===== src/rtl/led_pkg.sv =====
// Shared types and helpers for the LED breathing sequencer.
package led_pkg;

    localparam int NUM_LEDS = 4;
    localparam int CH_W     = 2;

    typedef enum logic [2:0] {
        IDLE,
        UP,
        HOLD,
        DOWN,
        NEXT
    } state_t;

    // Result of a channel search: whether a set bit exists, and its index.
    typedef struct packed {
        logic            found;
        logic [CH_W-1:0] idx;
    } ch_sel_t;

    // Lowest set bit of mask. With first=1 the search covers every bit;
    // otherwise only bits strictly above 'from' are considered.
    function automatic ch_sel_t next_set_bit(
        input logic [NUM_LEDS-1:0] mask,
        input logic [CH_W-1:0]     from,
        input logic                first
    );
        ch_sel_t r;
        r = '{found: 1'b0, idx: '0};
        // Scan downwards so the lowest qualifying bit is the last one written.
        for (int i = NUM_LEDS - 1; i >= 0; i--) begin
            if (mask[i] && (first || (i > int'(from)))) begin
                r.found = 1'b1;
                r.idx   = CH_W'(i);
            end
        end
        return r;
    endfunction

endpackage


===== src/rtl/us_tick_gen.sv =====
// Microsecond tick prescaler. Counts 0..CLK_PER_US-1 while enabled and
// pulses tick on the terminal count; held at zero while disabled so every
// LED starts its first period with a full-length tick.
module us_tick_gen #(
    parameter int CLK_PER_US = 50
) (
    input  logic clk,
    input  logic rst,
    input  logic en,
    output logic tick
);

    localparam int               CNT_W = (CLK_PER_US > 1) ? $clog2(CLK_PER_US) : 1;
    localparam logic [CNT_W-1:0] LAST  = CNT_W'(CLK_PER_US - 1);

    logic [CNT_W-1:0] cnt;

    assign tick = en && (cnt == LAST);

    // Prescale counter: clear when idle or on wrap, otherwise count up.
    always_ff @(posedge clk or posedge rst) begin
        // NOTE: sequential state is assigned with <= so every register samples
        // pre-edge values regardless of statement order.
        if (rst) begin
            cnt <= '0;
        end else if (!en || tick) begin
            cnt <= '0;
        end else begin
            cnt <= cnt + 1'b1;
        end
    end

endmodule


===== src/rtl/led_breath_seq.sv =====
// LED breathing sequencer: ramps PWM duty 0->PERIOD, holds for HOLD_PERIODS
// PWM periods, ramps back to 0, then moves to the next enabled LED in
// ascending index order.
// Build option LED_SEQ_LOOP_EN: after the highest enabled LED the sequence
// wraps to the lowest one and runs until stop (done never pulses).
module led_breath_seq
    import led_pkg::*;
#(
    parameter int CLK_PER_US   = 50,
    parameter int PERIOD       = 1000,
    parameter int HOLD_PERIODS = 500
) (
    input  logic                clk,
    input  logic                rst,
    input  logic                start,
    input  logic                stop,
    input  logic [NUM_LEDS-1:0] ch_mask,
    output logic [NUM_LEDS-1:0] pio_led,
    output logic [CH_W-1:0]     cur_ch,
    output logic                busy,
    output logic                done
);

    localparam int PCNT_W = $clog2(PERIOD);
    localparam int DUTY_W = $clog2(PERIOD + 1);
    localparam int HCNT_W = (HOLD_PERIODS > 1) ? $clog2(HOLD_PERIODS) : 1;

    localparam logic [PCNT_W-1:0]   PCNT_LAST = PCNT_W'(PERIOD - 1);
    localparam logic [DUTY_W-1:0]   DUTY_TOP  = DUTY_W'(PERIOD - 1);
    localparam logic [DUTY_W-1:0]   DUTY_ONE  = DUTY_W'(1);
    localparam logic [HCNT_W-1:0]   HCNT_LAST = HCNT_W'(HOLD_PERIODS - 1);
    localparam logic [NUM_LEDS-1:0] LED_ONE   = NUM_LEDS'(1);

    state_t                state;
    state_t                next_state;
    logic [NUM_LEDS-1:0]   mask_q;
    logic [PCNT_W-1:0]     pcnt;
    logic [DUTY_W-1:0]     duty;
    logic [HCNT_W-1:0]     hcnt;
    logic                  pwm;
    logic                  tick;
    logic                  period_end;
    logic                  run;
    logic [CH_W-1:0]       ch_next;
    logic                  done_next;
    ch_sel_t               sel_first;
    ch_sel_t               sel_higher;
`ifdef LED_SEQ_LOOP_EN
    ch_sel_t               sel_wrap;
`endif

    // The prescaler and PWM counters only run while an LED is actively breathing.
    assign run        = (state == UP) || (state == HOLD) || (state == DOWN);
    assign period_end = tick && (pcnt == PCNT_LAST);
    assign busy       = (state != IDLE);
    assign pio_led    = pwm ? (LED_ONE << cur_ch) : '0;

    us_tick_gen #(
        .CLK_PER_US (CLK_PER_US)
    ) u_tick (
        .clk  (clk),
        .rst  (rst),
        .en   (run),
        .tick (tick)
    );

    assign sel_first  = next_set_bit(ch_mask, '0, 1'b1);
    assign sel_higher = next_set_bit(mask_q, cur_ch, 1'b0);
`ifdef LED_SEQ_LOOP_EN
    assign sel_wrap   = next_set_bit(mask_q, '0, 1'b1);
`endif

    // State register.
    always_ff @(posedge clk or posedge rst) begin
        if (rst) begin
            state <= IDLE;
        end else begin
            state <= next_state;
        end
    end

    // Next-state, channel selection and done pulse; stop overrides everything.
    always_comb begin
        // NOTE: every output of this block gets a default first so no path
        // can leave one unassigned and infer a latch.
        next_state = state;
        ch_next    = cur_ch;
        done_next  = 1'b0;
        case (state)
            IDLE: begin
                if (start && !stop && sel_first.found) begin
                    next_state = UP;
                    ch_next    = sel_first.idx;
                end
            end
            UP: begin
                if (period_end && (duty == DUTY_TOP)) next_state = HOLD;
            end
            HOLD: begin
                if (period_end && (hcnt == HCNT_LAST)) next_state = DOWN;
            end
            DOWN: begin
                if (period_end && (duty == DUTY_ONE)) next_state = NEXT;
            end
            NEXT: begin
                if (sel_higher.found) begin
                    next_state = UP;
                    ch_next    = sel_higher.idx;
                end else begin
`ifdef LED_SEQ_LOOP_EN
                    next_state = UP;
                    ch_next    = sel_wrap.idx;
`else
                    next_state = IDLE;
                    done_next  = 1'b1;
`endif
                end
            end
            default: next_state = IDLE;
        endcase
        if (stop && (state != IDLE)) begin
            next_state = IDLE;
            ch_next    = cur_ch;
            done_next  = 1'b0;
        end
    end

    // Datapath: mask latch, channel, PWM period counter, duty ramp, hold count.
    always_ff @(posedge clk or posedge rst) begin
        if (rst) begin
            mask_q <= '0;
            cur_ch <= '0;
            pcnt   <= '0;
            duty   <= '0;
            hcnt   <= '0;
            pwm    <= 1'b0;
            done   <= 1'b0;
        end else begin
            cur_ch <= ch_next;
            done   <= done_next;
            if ((state == IDLE) && (next_state == UP)) begin
                mask_q <= ch_mask;
            end
            // Outside UP/HOLD/DOWN, or on abort, every LED starts from scratch.
            if (!run || (next_state == IDLE)) begin
                pcnt <= '0;
                duty <= '0;
                hcnt <= '0;
                pwm  <= 1'b0;
            end else begin
                pwm <= (DUTY_W'(pcnt) < duty);
                if (tick) begin
                    pcnt <= (pcnt == PCNT_LAST) ? '0 : pcnt + 1'b1;
                end
                if (period_end) begin
                    case (state)
                        UP:      duty <= duty + 1'b1;
                        HOLD:    hcnt <= hcnt + 1'b1;
                        DOWN:    duty <= duty - 1'b1;
                        default: ;
                    endcase
                end
            end
        end
    end

endmodule


===== config.mk =====
export PLATFORM = ihp-sg13g2
export DESIGN_NAME = led_breath_seq
export DESIGN_NICKNAME = d
export VERILOG_FILES = /design/src/rtl/led_pkg.sv /design/src/rtl/us_tick_gen.sv /design/src/rtl/led_breath_seq.sv
export SDC_FILE = /design/constraint.sdc
export NUM_CORES = 1
export LEC_CHECK = 0
export BUFFER_PORTS_ARGS = -buffer_cell sg13g2_buf_4
export CAP_MARGIN = 20
export CELL_PAD_IN_SITES_DETAIL_PLACEMENT = 1
export CELL_PAD_IN_SITES_GLOBAL_PLACEMENT = 2
export CORE_UTILIZATION = 29
export CTS_BUF_LIST = sg13g2_buf_4 sg13g2_buf_8
export DETAILED_ROUTE_END_ITERATION = 16
export GPL_TIMING_DRIVEN = 0
export MAX_ROUTING_LAYER = Metal4
export PLACE_DENSITY_LB_ADDON = 0.1
export SYNTH_ARGS = -nofsm -noshare
export SYNTH_HDL_FRONTEND = slang
export SYNTH_SLANG_ARGS = --single-unit

===== constraint.sdc =====
create_clock -name clk -period 2.9 [get_ports clk]
set_input_delay 0.145 -clock clk [delete_from_list [all_inputs] [get_ports clk]]
set_output_delay 0.145 -clock clk [all_outputs]
set_load 0.02 [all_outputs]

==> summary.md, run 1 <==
| Metric | Value |
|---|---|
| Gr usage total | `7.923%` |
| Root buffer cell | `buf_4` |
| H-Tree Depth | `3` |
| Initial antenna violation count | `0` |
| Row count | `34` |
| Vias | `2512` |
| Detailed-route wire length | `11220 um` |
| DRT iter0 DRCs | `97` |
| CTS Buffer Depth | `2` |
| Hold_buf cts | `0` |
| Worst-Margin Slew | `0.4891 ns` |
| DP HPWL | `8435 um` |
| Data arrival, critical path | `2.19 ns` |
| Drt wl/cell | `28.56 um` |
| Tapcells | `0` |
| Worst VDD drop | `0.001297 V` |
| Pre-Repair DR Iteration Count | `4` |
| Fmax achieved | `479.2 MHz` |
| Global placer's final weighted congestion | `0.5520` |
| Crit path kind | `flip-flop to flip-flop` |
| Ant diodes | `0` |
| Required time of the critical path | `3.01 ns` |
| CTS resizes | `0` |
| Largest net degree at the start of global routing | `9` |
| Setup violators final | `0` |
| Pwr/cell area | `229.6 nW/um2` |
| Reg clk slew, reported paths | `0.05 ns` |
| Commonest non-fill, non-tap cell in the layout | `o21ai_1` |
| Final hold vios | `0` |
| Total CTS buffers | `9` |
| Top_reg_cell synth | `dfrbpq_1` |
| Nets | `400` |
| Min cycle time layout | `2.087 ns` |
| Detail Route Antenna Nets | `0` |
| Initial Utilization | `30.02%` |
| Post-synth cell types | `34` |
| Worst Clk Skew | `0.003344 ns` |
| CTS sink cnt | `45` |
| Yosys warning count | `1` |
| Setup TNS | `0 ns` |
| Crit. End Element | `flip-flop` |
| Synth Register Bits | `45` |
| Max Cap Viol | `0` |
| Die extent in y | `167.5 um` |
| # DRC | `0` |
| Synth Instances | `346` |
| Postcts setup bufs | `0` |
| Crit share post-route | `71.96%` |
| Routed vias/inst | `6.392` |
| Pins Over Slew Limit | `0` |
| Synth Cell Area | `5093 um2` |
| Max Fanout on Critical Path | `8` |
| Number of global-route vias before repair | `2782` |
| PortBufs | `15` |
| Mapped Nets | `354` |
| Die area | `28060 um2` |
| Startpoint Class | `flip-flop` |
| Sequential element share of the synthesized area | `43.29%` |
| Hold WC Path Type | `primary input to flip-flop` |
| IO Count | `16` |
| Slew headroom | `80.50%` |
| Pre-CTS setup slack | `0.7801 ns` |
| First-pass GRT wire length | `18100 um` |
| Layout cell share with drive strength beyond 1 | `10.18%` |
| Core area | `16960 um2` |
| Grt total ovfl | `0` |
| CTS tree | `built` |
| Synth-to-layout area growth | `10.01%` |
| Clock latency on the worst-skew pair | `0.24 ns` |
| Result of the run | `complete, no violations` |
| Pins over their fanout limit | `0` |
| RSZ-0062 raised after global routing | `false` |
| Die W | `167.5 um` |
| Commonest cells after routing, fill and taps aside | `46 x o21ai_1, 45 x dfrbpq_1, 38 x nor2_1` |
| Leak Pwr | `693.5 nW` |
| Syn Area/Cell | `14.72 um2` |
| Final WS setup | `0.8130 ns` |
## stage by stage
step           util (%)  power, mW  cells  hold slack, ns  cell area, um2
6_report          33.03      1.286    393         0.06073            5603
5_1_grt           33.03      1.348    393         0.02815            5603
4_1_cts           33.03      1.301    393         0.04998            5603
3_5_place_dp      32.16      1.030    381          0.2982            5456
3_3_place_gp      31.30      1.023    361          0.2935            5311
2_1_floorplan         -     0.9738    346          0.2037            5093
## worst max-delay path, cell delays in order (launching register included)
cell      delay, ns
dfrbpq_1       0.18
buf_2          0.08
buf_1          0.18
nor2_2         0.13
nand2b_1       0.06
buf_1          0.09
buf_1          0.20
a21o_1         0.12
buf_1          0.13
buf_2          0.13
buf_1          0.20
nand3_1        0.22
or3_1          0.20
o21ai_1        0.04
## state kept, by name (all words and copies together), names as in the netlist
register    flops
state           3
cur_ch          2
duty           10
hcnt            9
pcnt           10
pwm             1
u_tick.cnt      6
mask_q          3
done            1
## area by class of cell
type,count,area (um2)
Clock buffer,9,130.6
Sequential cell,45,2205
Timing Repair Buffer,35,362.9
Buffer,14,123.4
Inverter,14,76.20
Clock inverter,3,16.33
Fill cell,1248,11360
Multi-Input combinational cell,273,2689
## power breakdown
part	internal, mW	switching (mW)
Combinational	0.0539	0.0756
Sequential	0.866	0.0200
Clock	0.117	0.153
Total	1.04	0.249
## cells in the mapped netlist (8+ instances only)
master / instances / area, um2
inv_1: 14 / 76.20
nor2b_1: 13 / 117.9
buf_1: 8 / 58.06
nand2_1: 30 / 217.7
o21ai_1: 46 / 417.3
xor2_1: 8 / 116.1
nand4_1: 8 / 87.09
xnor2_1: 11 / 159.7
nand2b_1: 16 / 145.2
dfrbpq_1: 45 / 2204
nor2_1: 38 / 275.8
a21oi_1: 15 / 136.1
nor4_1: 9 / 97.98
nand3_1: 16 / 145.2
and2_1: 8 / 72.58
nor3_1: 8 / 72.58
## path summary, 6_finish.rpt
check / startpoint / to / slack (ns) / cells past startpoint
max in group asynchronous: rst / hcnt[3]$_DFFE_PP0P_ / 2.24 / 4
worst min register to register: hcnt[8]$_DFFE_PP0P_ / hcnt[8]$_DFFE_PP0P_ / 0.31 / 1
worst max register to register: state[2]$_DFF_PP0_ / hcnt[7]$_DFFE_PP0P_ / 0.81 / 13
worst min-delay path: stop / done$_DFF_PP0_ / 0.06 / 2
min in group asynchronous: rst / duty[5]$_DFFE_PP0P_ / 0.31 / 3
worst max-delay path: state[2]$_DFF_PP0_ / hcnt[7]$_DFFE_PP0P_ / 0.81 / 13
## routing by layer
layer / vias up / wire [um] / track usage [%]
Metal1: 1329 / - / -
Metal2: 1167 / 6082 / 14.06
Metal3: 16 / 5094 / 9.278
Metal4: 0 / 46 / 0
Metal5: - / 0 / -
## logic make-up (layout without fill, tap and decap cells)
group	Yosys count	count (layout)	share of synthesized area (%)
buffers and inverters	28	75	3.919
flip-flops	45	45	43.29
XOR/XNOR	19	19	5.415
AND/OR/NAND/NOR	177	177	32.13
multiplexers	5	5	1.781
AO/OA/AOI/OAI	72	72	13.46
Power figures use the tool's default switching activity.
==> run 2: changes to the inputs <==
--- a/config.mk
+++ b/config.mk
@@ -5,6 +5,7 @@
 export SDC_FILE = /design/constraint.sdc
 export NUM_CORES = 1
 export LEC_CHECK = 0
+export ABC_AREA = 1
 export BUFFER_PORTS_ARGS = -buffer_cell sg13g2_buf_4
 export CAP_MARGIN = 20
 export CELL_PAD_IN_SITES_DETAIL_PLACEMENT = 1
==> constraint.sdc (replaced) <==
create_clock -name clk -period 1.7 [get_ports clk]
set_input_delay 0.085 -clock clk [delete_from_list [all_inputs] [get_ports clk]]
set_output_delay 0.085 -clock clk [all_outputs]
set_load 0.02 [all_outputs]
==> summary.md, run 2 <==
| Metric | Value |
|---|---|
| Yosys warning count | `1 (unchanged)` |
| DP HPWL | `9702 um (was 8435 um)` |
| Reg clk slew, reported paths | `0.05 ns (about the same)` |
| Crit share post-route | `101.2% (was 71.96%)` |
| Die area | `29170 um2 (was 28060 um2)` |
| Crit path largest cell delay | `0.20 ns (was 0.22 ns)` |
| Worst VDD drop | `0.004675 V (was 0.001297 V)` |
| Total CTS buffers | `9 (unchanged)` |
| Fmax achieved | `581.5 MHz (was 479.2 MHz)` |
| Reg2reg start | `state[0]$_DFF_PP0_ (was state[2]$_DFF_PP0_)` |
| Max Fanout on Critical Path | `8 (unchanged)` |
| Post-Layout Inst Area | `6492 um2 (was 5603 um2)` |
| Synth Register Bits | `45 (unchanged)` |
| Synth-to-layout area growth | `21.41% (was 10.01%)` |
| Min cycle time layout | `1.720 ns (was 2.087 ns)` |
| Crit. End Element | `flip-flop (unchanged)` |
| Multi-input logic area | `2794 um2 (was 2689 um2)` |
| Drt wl/cell | `25.71 um (was 28.56 um)` |
| Slew headroom | `89.03% (was 80.50%)` |
| CP cell instances | `nor2_2 -> nor2_2 -> nand3_1 -> buf_4 -> nor2_2 -> nand2_2 -> nand2_2 -> nand3_1 -> nand2_1 -> nand3_1 -> buf_8 -> nand3_1 -> buf_4 -> buf_8 -> buf_16 -> nand3_1 -> nand2_1 (was buf_2 -> buf_1 -> nor2_2 -> nand2b_1 -> buf_1 -> buf_1 -> a21o_1 -> buf_1 -> buf_2 -> buf_1 -> nand3_1 -> or3_1 -> o21ai_1)` |
| Nets | `508 (was 400)` |
| Synth Instances | `422 (was 346)` |
| Sequential element share of the synthesized area | `41.23% (was 43.29%)` |
| Biggest regs | `duty: 10 flops, pcnt: 10 flops, hcnt: 9 flops (unchanged)` |
| Initial antenna violation count | `0 (unchanged)` |
| Wl on Metal2 | `7160 um (was 6082 um)` |
| Startpoint Class | `flip-flop (unchanged)` |
| # DRC | `0 (unchanged)` |
| CTS tree | `built (unchanged)` |
| Vias | `2908 (was 2512)` |
| CTS Buffer Depth | `2 (unchanged)` |
| PortBufs | `15 (unchanged)` |
| Setup violators final | `1 (was 0)` |
| Fill cells | `1338 (was 1248)` |
| IO Count | `16 (unchanged)` |
| CTS sink cnt | `45 (unchanged)` |
| Top layer in use | `Metal4 (unchanged)` |
| Cell accounting for the most synthesized area | `dfrbpq_1 (unchanged)` |
| Hold path cells | `3 (was 2)` |
| Pwr/cell area | `512.1 nW/um2 (was 229.6 nW/um2)` |
| Commonest non-fill, non-tap cell in the layout | `nand2_1 (was o21ai_1)` |
| RSZ-0062 raised after global routing | `true (was false)` |
| Final Util | `36.25% (was 33.03%)` |
| Metal3 wire length | `5613 um (was 5094 um)` |
| Final hold vios | `0 (unchanged)` |
| Global placer's final weighted congestion | `0.5333 (was 0.5520)` |
| Commonest cells in the netlist | `99 x nand2_1, 66 x nor2_1, 48 x inv_1 (was 46 x o21ai_1, 45 x dfrbpq_1, 38 x nor2_1)` |
| Pre-Repair DR Iteration Count | `4 (unchanged)` |
| Pins over their fanout limit | `0 (unchanged)` |
| Die extent in y | `170.8 um (was 167.5 um)` |
| Grt total ovfl | `0 (unchanged)` |
| HP Start | `ch_mask[3] (was stop)` |
| Initial Utilization | `29.86% (was 30.02%)` |
| Placement-stage cell area | `5695 um2 (was 5456 um2)` |
| Gr usage total | `8.745% (was 7.923%)` |
| Core area | `17910 um2 (was 16960 um2)` |
| Row count | `35 (was 34)` |
| Clock latency on the worst-skew pair | `0.24 ns (about the same)` |
| Most common cell in the netlist | `nand2_1 (was o21ai_1)` |
| Detailed-route wire length | `12880 um (was 11220 um)` |
| Crit path kind | `flip-flop to flip-flop (unchanged)` |
| First-pass GRT wire length | `20670 um (was 18100 um)` |
| Worst R2R End | `duty[4]$_DFFE_PP0P_ (was hcnt[7]$_DFFE_PP0P_)` |
| Worst Clk Skew | `0.009146 ns (was 0.003344 ns)` |
| CP max-delay cell | `dfrbpq_2 (was nand3_1)` |
| Mapped Nets | `430 (was 354)` |
| Failing checks | `negative setup slack` |
| H-Tree Depth | `3 (unchanged)` |
| Number of global-route vias before repair | `3161 (was 2782)` |
| Max Cap Viol | `0 (unchanged)` |
| Reg2reg setup slack | `-0.02 ns (was 0.81 ns)` |
| DRT iter0 DRCs | `83 (was 97)` |
| Top cell by count, worst path | `nand3_1 (was buf_1)` |
| R2R depth | `17 (was 13)` |
| Data arrival, critical path | `1.83 ns (was 2.19 ns)` |
| Syn Area/Cell | `12.67 um2 (was 14.72 um2)` |
| Layout cell share with drive strength beyond 1 | `19.56% (was 10.18%)` |
| Largest net degree at the start of global routing | `9 (unchanged)` |
| Hold WC Path Type | `primary input to flip-flop (unchanged)` |
| Ant diodes | `0 (unchanged)` |
| Pins Over Slew Limit | `0 (unchanged)` |
| Area contributors post-synth | `dfrbpq_1 41%, nand2_1 13%, nor2_1 9.0%, nand3_1 7.5%, inv_1 4.9% (was dfrbpq_1 43%, o21ai_1 8.2%, nor2_1 5.4%, nand2_1 4.3%, xnor2_1 3.1%)` |
| Worst-Margin Slew | `0.2751 ns (was 0.4891 ns)` |
| Root buffer cell | `buf_4 (unchanged)` |
| Routed vias/inst | `5.804 (was 6.392)` |
| Post-synth cell types | `28 (was 34)` |
| Metal4 routed WL | `106 um (was 46 um)` |
| Seq. cell area | `2239 um2 (was 2205 um2)` |
| Die W | `170.8 um (was 167.5 um)` |
| Fin Hold WS | `0.05831 ns (was 0.06073 ns)` |
| Final WS setup | `-0.01968 ns (was 0.8130 ns)` |
| Required time of the critical path | `1.81 ns (was 3.01 ns)` |
| Detail Route Antenna Nets | `0 (unchanged)` |
| Top_reg_cell synth | `dfrbpq_1 (unchanged)` |
| Commonest cells after routing, fill and taps aside | `94 x nand2_1, 60 x nor2_1, 48 x inv_1 (was 46 x o21ai_1, 45 x dfrbpq_1, 38 x nor2_1)` |
| Area share of the largest cell type after synthesis | `41.23% (was 43.29%)` |
| Result of the run | `finished, violations left (was complete, no violations)` |
| Leak Pwr | `693.8 nW (was 693.5 nW)` |
| Tapcells | `0 (unchanged)` |
| Synth Cell Area | `5347 um2 (was 5093 um2)` |
| Hold worst-path end | `mask_q[3]$_DFFE_PP0P_ (was done$_DFF_PP0_)` |
-- run 2: cell count changes after synthesis, moves of 8 or more --
cell,change
inv_1,+34
nand2_1,+69
nand2b_1,-12
nand3_1,+28
nor2_1,+28
nor2b_1,-8
nor3_1,+14
o21ai_1,-29
-- run 2: cell families after synthesis --
group                  synth area share [%]
buffers and inverters                 7.669
AO/OA/AOI/OAI                         6.781
flip-flops                            41.23
AND/OR/NAND/NOR                       39.30
XOR/XNOR                              4.344
multiplexers                         0.6787
-- run 2: cell type report --
| class | instances | share of cell area (%) |
|---|---|---|
| clock inverter | 3 | 0.2515 |
| multi-input combinational | 316 | 43.04 |
| timing repair buffer | 67 | 13.33 |
| buffer | 9 | 2.208 |
| clock buffer | 9 | 2.012 |
| inverter | 52 | 4.667 |
| sequential | 45 | 34.49 |
-- run 2: worst max-delay path by stage --
stage                            start                   to  slack [ns]
global placement    state[1]$_DFF_PP0_  hcnt[5]$_DFFE_PP0P_       -0.19
detailed placement  state[1]$_DFF_PP0_  hcnt[0]$_DFFE_PP0P_       -0.39
CTS                 state[1]$_DFF_PP0_  duty[4]$_DFFE_PP0P_       -0.04
global route        state[1]$_DFF_PP0_  hcnt[1]$_DFFE_PP0P_       -0.20
finish              state[0]$_DFF_PP0_  duty[4]$_DFFE_PP0P_       -0.02
floorplan           state[1]$_DFF_PP0_  pcnt[9]$_DFFE_PP0P_        0.25
-- run 2: power by group --
group          total (mW)  internal (mW)  switching [mW]
clock               0.465          0.201           0.264
sequential           1.68           1.61          0.0765
combinational        1.18          0.584           0.591
total                3.32           2.39           0.932
-- run 2: per-stage QoR --
stage | power [mW] | TNS, ns | setup WS [ns] | instances
CTS | 3.264 | -0.1381 | -0.03501 | 495
detailed placement | 2.508 | -8.190 | -0.3905 | 455
floorplan | 2.191 | 0 | 0.2514 | 422
finish | 3.324 | -0.01968 | -0.01968 | 501
global route | 3.529 | -4.115 | -0.1976 | 501
global placement | 2.463 | -4.297 | -0.1852 | 437
-- run 2: worst max-delay path: cells and delay by family, from the launching register on --
kind          cells  cell delay (ns)
flops             1             0.20
buf+inv           5             0.49
simple gates     12             0.90
-- run 2: timing repair --
action / 4_1_cts / 5_1_grt
pin swaps: 19 / 12
gates cloned: 0 / 0
endpoints found under the setup margin: 30 / 29
resized for setup: 49 / 23
hold buffers: 1 / 0
setup buffers: 27 / 6
hold endpoints to repair: 1 / 0
-- run 2: metal layers --
metal   up-vias  track usage, %
Metal1     1549               -
Metal2     1337           15.53
Metal3       22           10.26
Metal4        0               0
Metal5        -               -
==> run 3: changes to the inputs <==
--- a/config.mk
+++ b/config.mk
@@ -10,7 +10,7 @@
 export CAP_MARGIN = 20
 export CELL_PAD_IN_SITES_DETAIL_PLACEMENT = 1
 export CELL_PAD_IN_SITES_GLOBAL_PLACEMENT = 2
-export CORE_UTILIZATION = 29
+export CORE_UTILIZATION = 35
 export CTS_BUF_LIST = sg13g2_buf_4 sg13g2_buf_8
 export DETAILED_ROUTE_END_ITERATION = 16
 export GPL_TIMING_DRIVEN = 0
==> summary.md, run 3 (synthesis gave the netlist of run 2 again) <==
| Metric | Value |
|---|---|
| Synth-to-layout area growth | `25.14% (was 21.41%)` |
| Core area | `14860 um2 (was 17910 um2)` |
| Fill cells | `1104 (was 1338)` |
| CTS tree | `built (unchanged)` |
| Commonest cells after routing, fill and taps aside | `80 x nand2_1, 63 x buf_1, 57 x nor2_1 (was 94 x nand2_1, 60 x nor2_1, 48 x inv_1)` |
| IO Count | `16 (unchanged)` |
| Vias | `2994 (was 2908)` |
| DRT iter0 DRCs | `88 (was 83)` |
| Setup TNS | `0 ns (was -0.01968 ns)` |
| CTS Buffer Depth | `2 (unchanged)` |
| Detail Route Antenna Nets | `0 (unchanged)` |
| Row count | `32 (was 35)` |
| Fmax achieved | `606.1 MHz (was 581.5 MHz)` |
| Crit path largest cell delay | `0.21 ns (was 0.20 ns)` |
| Number of global-route vias before repair | `3158 (was 3161)` |
| Pre-Repair DR Iteration Count | `4 (unchanged)` |
| Seq. cell area | `2253 um2 (was 2239 um2)` |
| Data arrival, critical path | `1.78 ns (was 1.83 ns)` |
| Leak Pwr | `489.1 nW (was 693.8 nW)` |
| Initial antenna violation count | `0 (unchanged)` |
| Final hold vios | `0 (unchanged)` |
| Worst-Margin Slew | `0.2608 ns (was 0.2751 ns)` |
| Worst Clk Skew | `0.008499 ns (was 0.009146 ns)` |
| Hold WC Path Type | `primary input to flip-flop (unchanged)` |
| Reg clk slew, reported paths | `0.05 ns (about the same)` |
| Setup violators final | `0 (was 1)` |
| Nets | `533 (was 508)` |
| Startpoint Class | `flip-flop (unchanged)` |
| PortBufs | `15 (unchanged)` |
| Buf/Inv on CP | `3 (was 5)` |
| H-Tree Depth | `3 (unchanged)` |
| Commonest non-fill, non-tap cell in the layout | `nand2_1 (unchanged)` |
| Clock latency on the worst-skew pair | `0.24 ns (about the same)` |
| Pwr/cell area | `487.2 nW/um2 (was 512.1 nW/um2)` |
| RSZ-0062 raised after global routing | `true (unchanged)` |
| Worst VDD drop | `0.009453 V (was 0.004675 V)` |
| Layout cell share with drive strength beyond 1 | `24.71% (was 19.56%)` |
| Top cell by count, worst path | `nand3_1 (unchanged)` |
| Metal4 routed WL | `91 um (was 106 um)` |
| Initial Utilization | `35.97% (was 29.86%)` |
| Gr usage total | `9.364% (was 8.745%)` |
| Pins over their fanout limit | `0 (unchanged)` |
| Top delay family on crit path | `simple AND/OR/NAND/NOR gates (unchanged)` |
| Pins Over Slew Limit | `0 (unchanged)` |
| Drt wl/cell | `23.85 um (was 25.71 um)` |
| Tot Pwr | `3.260 mW (was 3.324 mW)` |
| Global placer's final weighted congestion | `0.5846 (was 0.5333)` |
| Crit share post-route | `97.05% (was 101.2%)` |
| Metal3 wire length | `5335 um (was 5613 um)` |
| Root buffer cell | `buf_4 (unchanged)` |
| Detailed-route wire length | `12540 um (was 12880 um)` |
| Result of the run | `complete, no violations (was finished, violations left)` |
| Max Cap Viol | `0 (unchanged)` |
| CP max-delay cell | `dfrbpq_2 (unchanged)` |
| Die extent in y | `158.6 um (was 170.8 um)` |
| Wl on Metal2 | `7117 um (was 7160 um)` |
| First-pass GRT wire length | `19790 um (was 20670 um)` |
| Biggest regs | `duty: 10 flops, pcnt: 10 flops, hcnt: 9 flops (unchanged)` |
| DP HPWL | `9137 um (was 9702 um)` |
| Routed vias/inst | `5.692 (was 5.804)` |
| Multi-input logic area | `2859 um2 (was 2794 um2)` |
| Tapcells | `0 (unchanged)` |
| Die area | `25150 um2 (was 29170 um2)` |
| Min cycle time layout | `1.650 ns (was 1.720 ns)` |
| CP cell instances | `nand2_2 -> nor2_2 -> nand3_1 -> nor2_2 -> nand3_1 -> nand3_1 -> nand2_2 -> nand3_1 -> buf_4 -> nand2_2 -> buf_8 -> buf_4 -> nor2_1 -> nand3_1 -> nand2_1 (was nor2_2 -> nor2_2 -> nand3_1 -> buf_4 -> nor2_2 -> nand2_2 -> nand2_2 -> nand3_1 -> nand2_1 -> nand3_1 -> buf_8 -> nand3_1 -> buf_4 -> buf_8 -> buf_16 -> nand3_1 -> nand2_1)` |
| Pre-CTS setup slack | `-0.2944 ns (was -0.3905 ns)` |
| # DRC | `0 (unchanged)` |
| Grt total ovfl | `0 (unchanged)` |
| Total CTS buffers | `9 (unchanged)` |
| Final WS setup | `0.05012 ns (was -0.01968 ns)` |
| Crit path kind | `flip-flop to flip-flop (unchanged)` |
| Die W | `158.6 um (was 170.8 um)` |
| Required time of the critical path | `1.83 ns (was 1.81 ns)` |
| Max Fanout on Critical Path | `8 (unchanged)` |
| Largest net degree at the start of global routing | `9 (unchanged)` |
| Slew headroom | `89.60% (was 89.03%)` |
| CTS sink cnt | `45 (unchanged)` |
| Crit. End Element | `flip-flop (unchanged)` |
| Ant diodes | `0 (unchanged)` |
-- run 3: changes by cell type in the layout (fill, tap and decap cells not counted), sizes merged --
| cell | delta |
|---|---|
| buf | +25 |
-- run 3: final cells by class --
type                       count  share of cell area [%]
multi-input combinational    316                   42.73
sequential                    45                   33.68
timing repair buffer          92                   14.53
inverter                      52                   4.637
buffer                         9                   2.223
clock buffer                   9                   1.952
clock inverter                 3                  0.2440
-- run 3: repair_timing --
action	in CTS	in global routing
endpoints found under the hold margin	0	2
endpoints found under the setup margin	27	28
setup buffers	8	50
hold buffers	0	1
pin swaps	6	33
resized for setup	36	62
-- run 3: worst paths after layout --
check / from / endpoint / slack, ns / cells after the start
min in group asynchronous: rst / pcnt[0]$_DFFE_PP0P_ / 0.36 / 3
hold reg to reg: u_tick.cnt[0]$_DFF_PP0_ / u_tick.cnt[0]$_DFF_PP0_ / 0.26 / 1
setup / recovery: pcnt[0]$_DFFE_PP0P_ / duty[0]$_DFFE_PP0P_ / 0.05 / 15
setup reg to reg: pcnt[0]$_DFFE_PP0P_ / duty[0]$_DFFE_PP0P_ / 0.05 / 15
hold / removal: ch_mask[2] / mask_q[2]$_DFFE_PP0P_ / 0.05 / 2
max in group asynchronous: rst / u_tick.cnt[1]$_DFF_PP0_ / 1.03 / 4
-- run 3: through the flow --
stage / util (%) / hold WS, ns / instances / area, um2
global route: 45.02 / 0.02267 / 526 / 6692
floorplan: - / 0.1409 / 422 / 5347
global placement: 37.44 / 0.2478 / 437 / 5565
CTS: 40.52 / 0.001007 / 475 / 6022
finish: 45.02 / 0.05054 / 526 / 6692
detailed placement: 38.32 / 0.2530 / 455 / 5695
-- run 3: power breakdown --
group | switching (mW) | internal, mW
clock | 0.263 | 0.200
sequential | 0.0728 | 1.61
combinational | 0.590 | 0.522
-- run 3: layer usage --
layer   vias to the layer above  share of wire [%]  track usage (%)
Metal3                       16                 43            10.61
Metal1                     1600                  -                -
Metal4                        0               0.73                0
Metal5                        -                  0                -
Metal2                     1378                 57            17.10
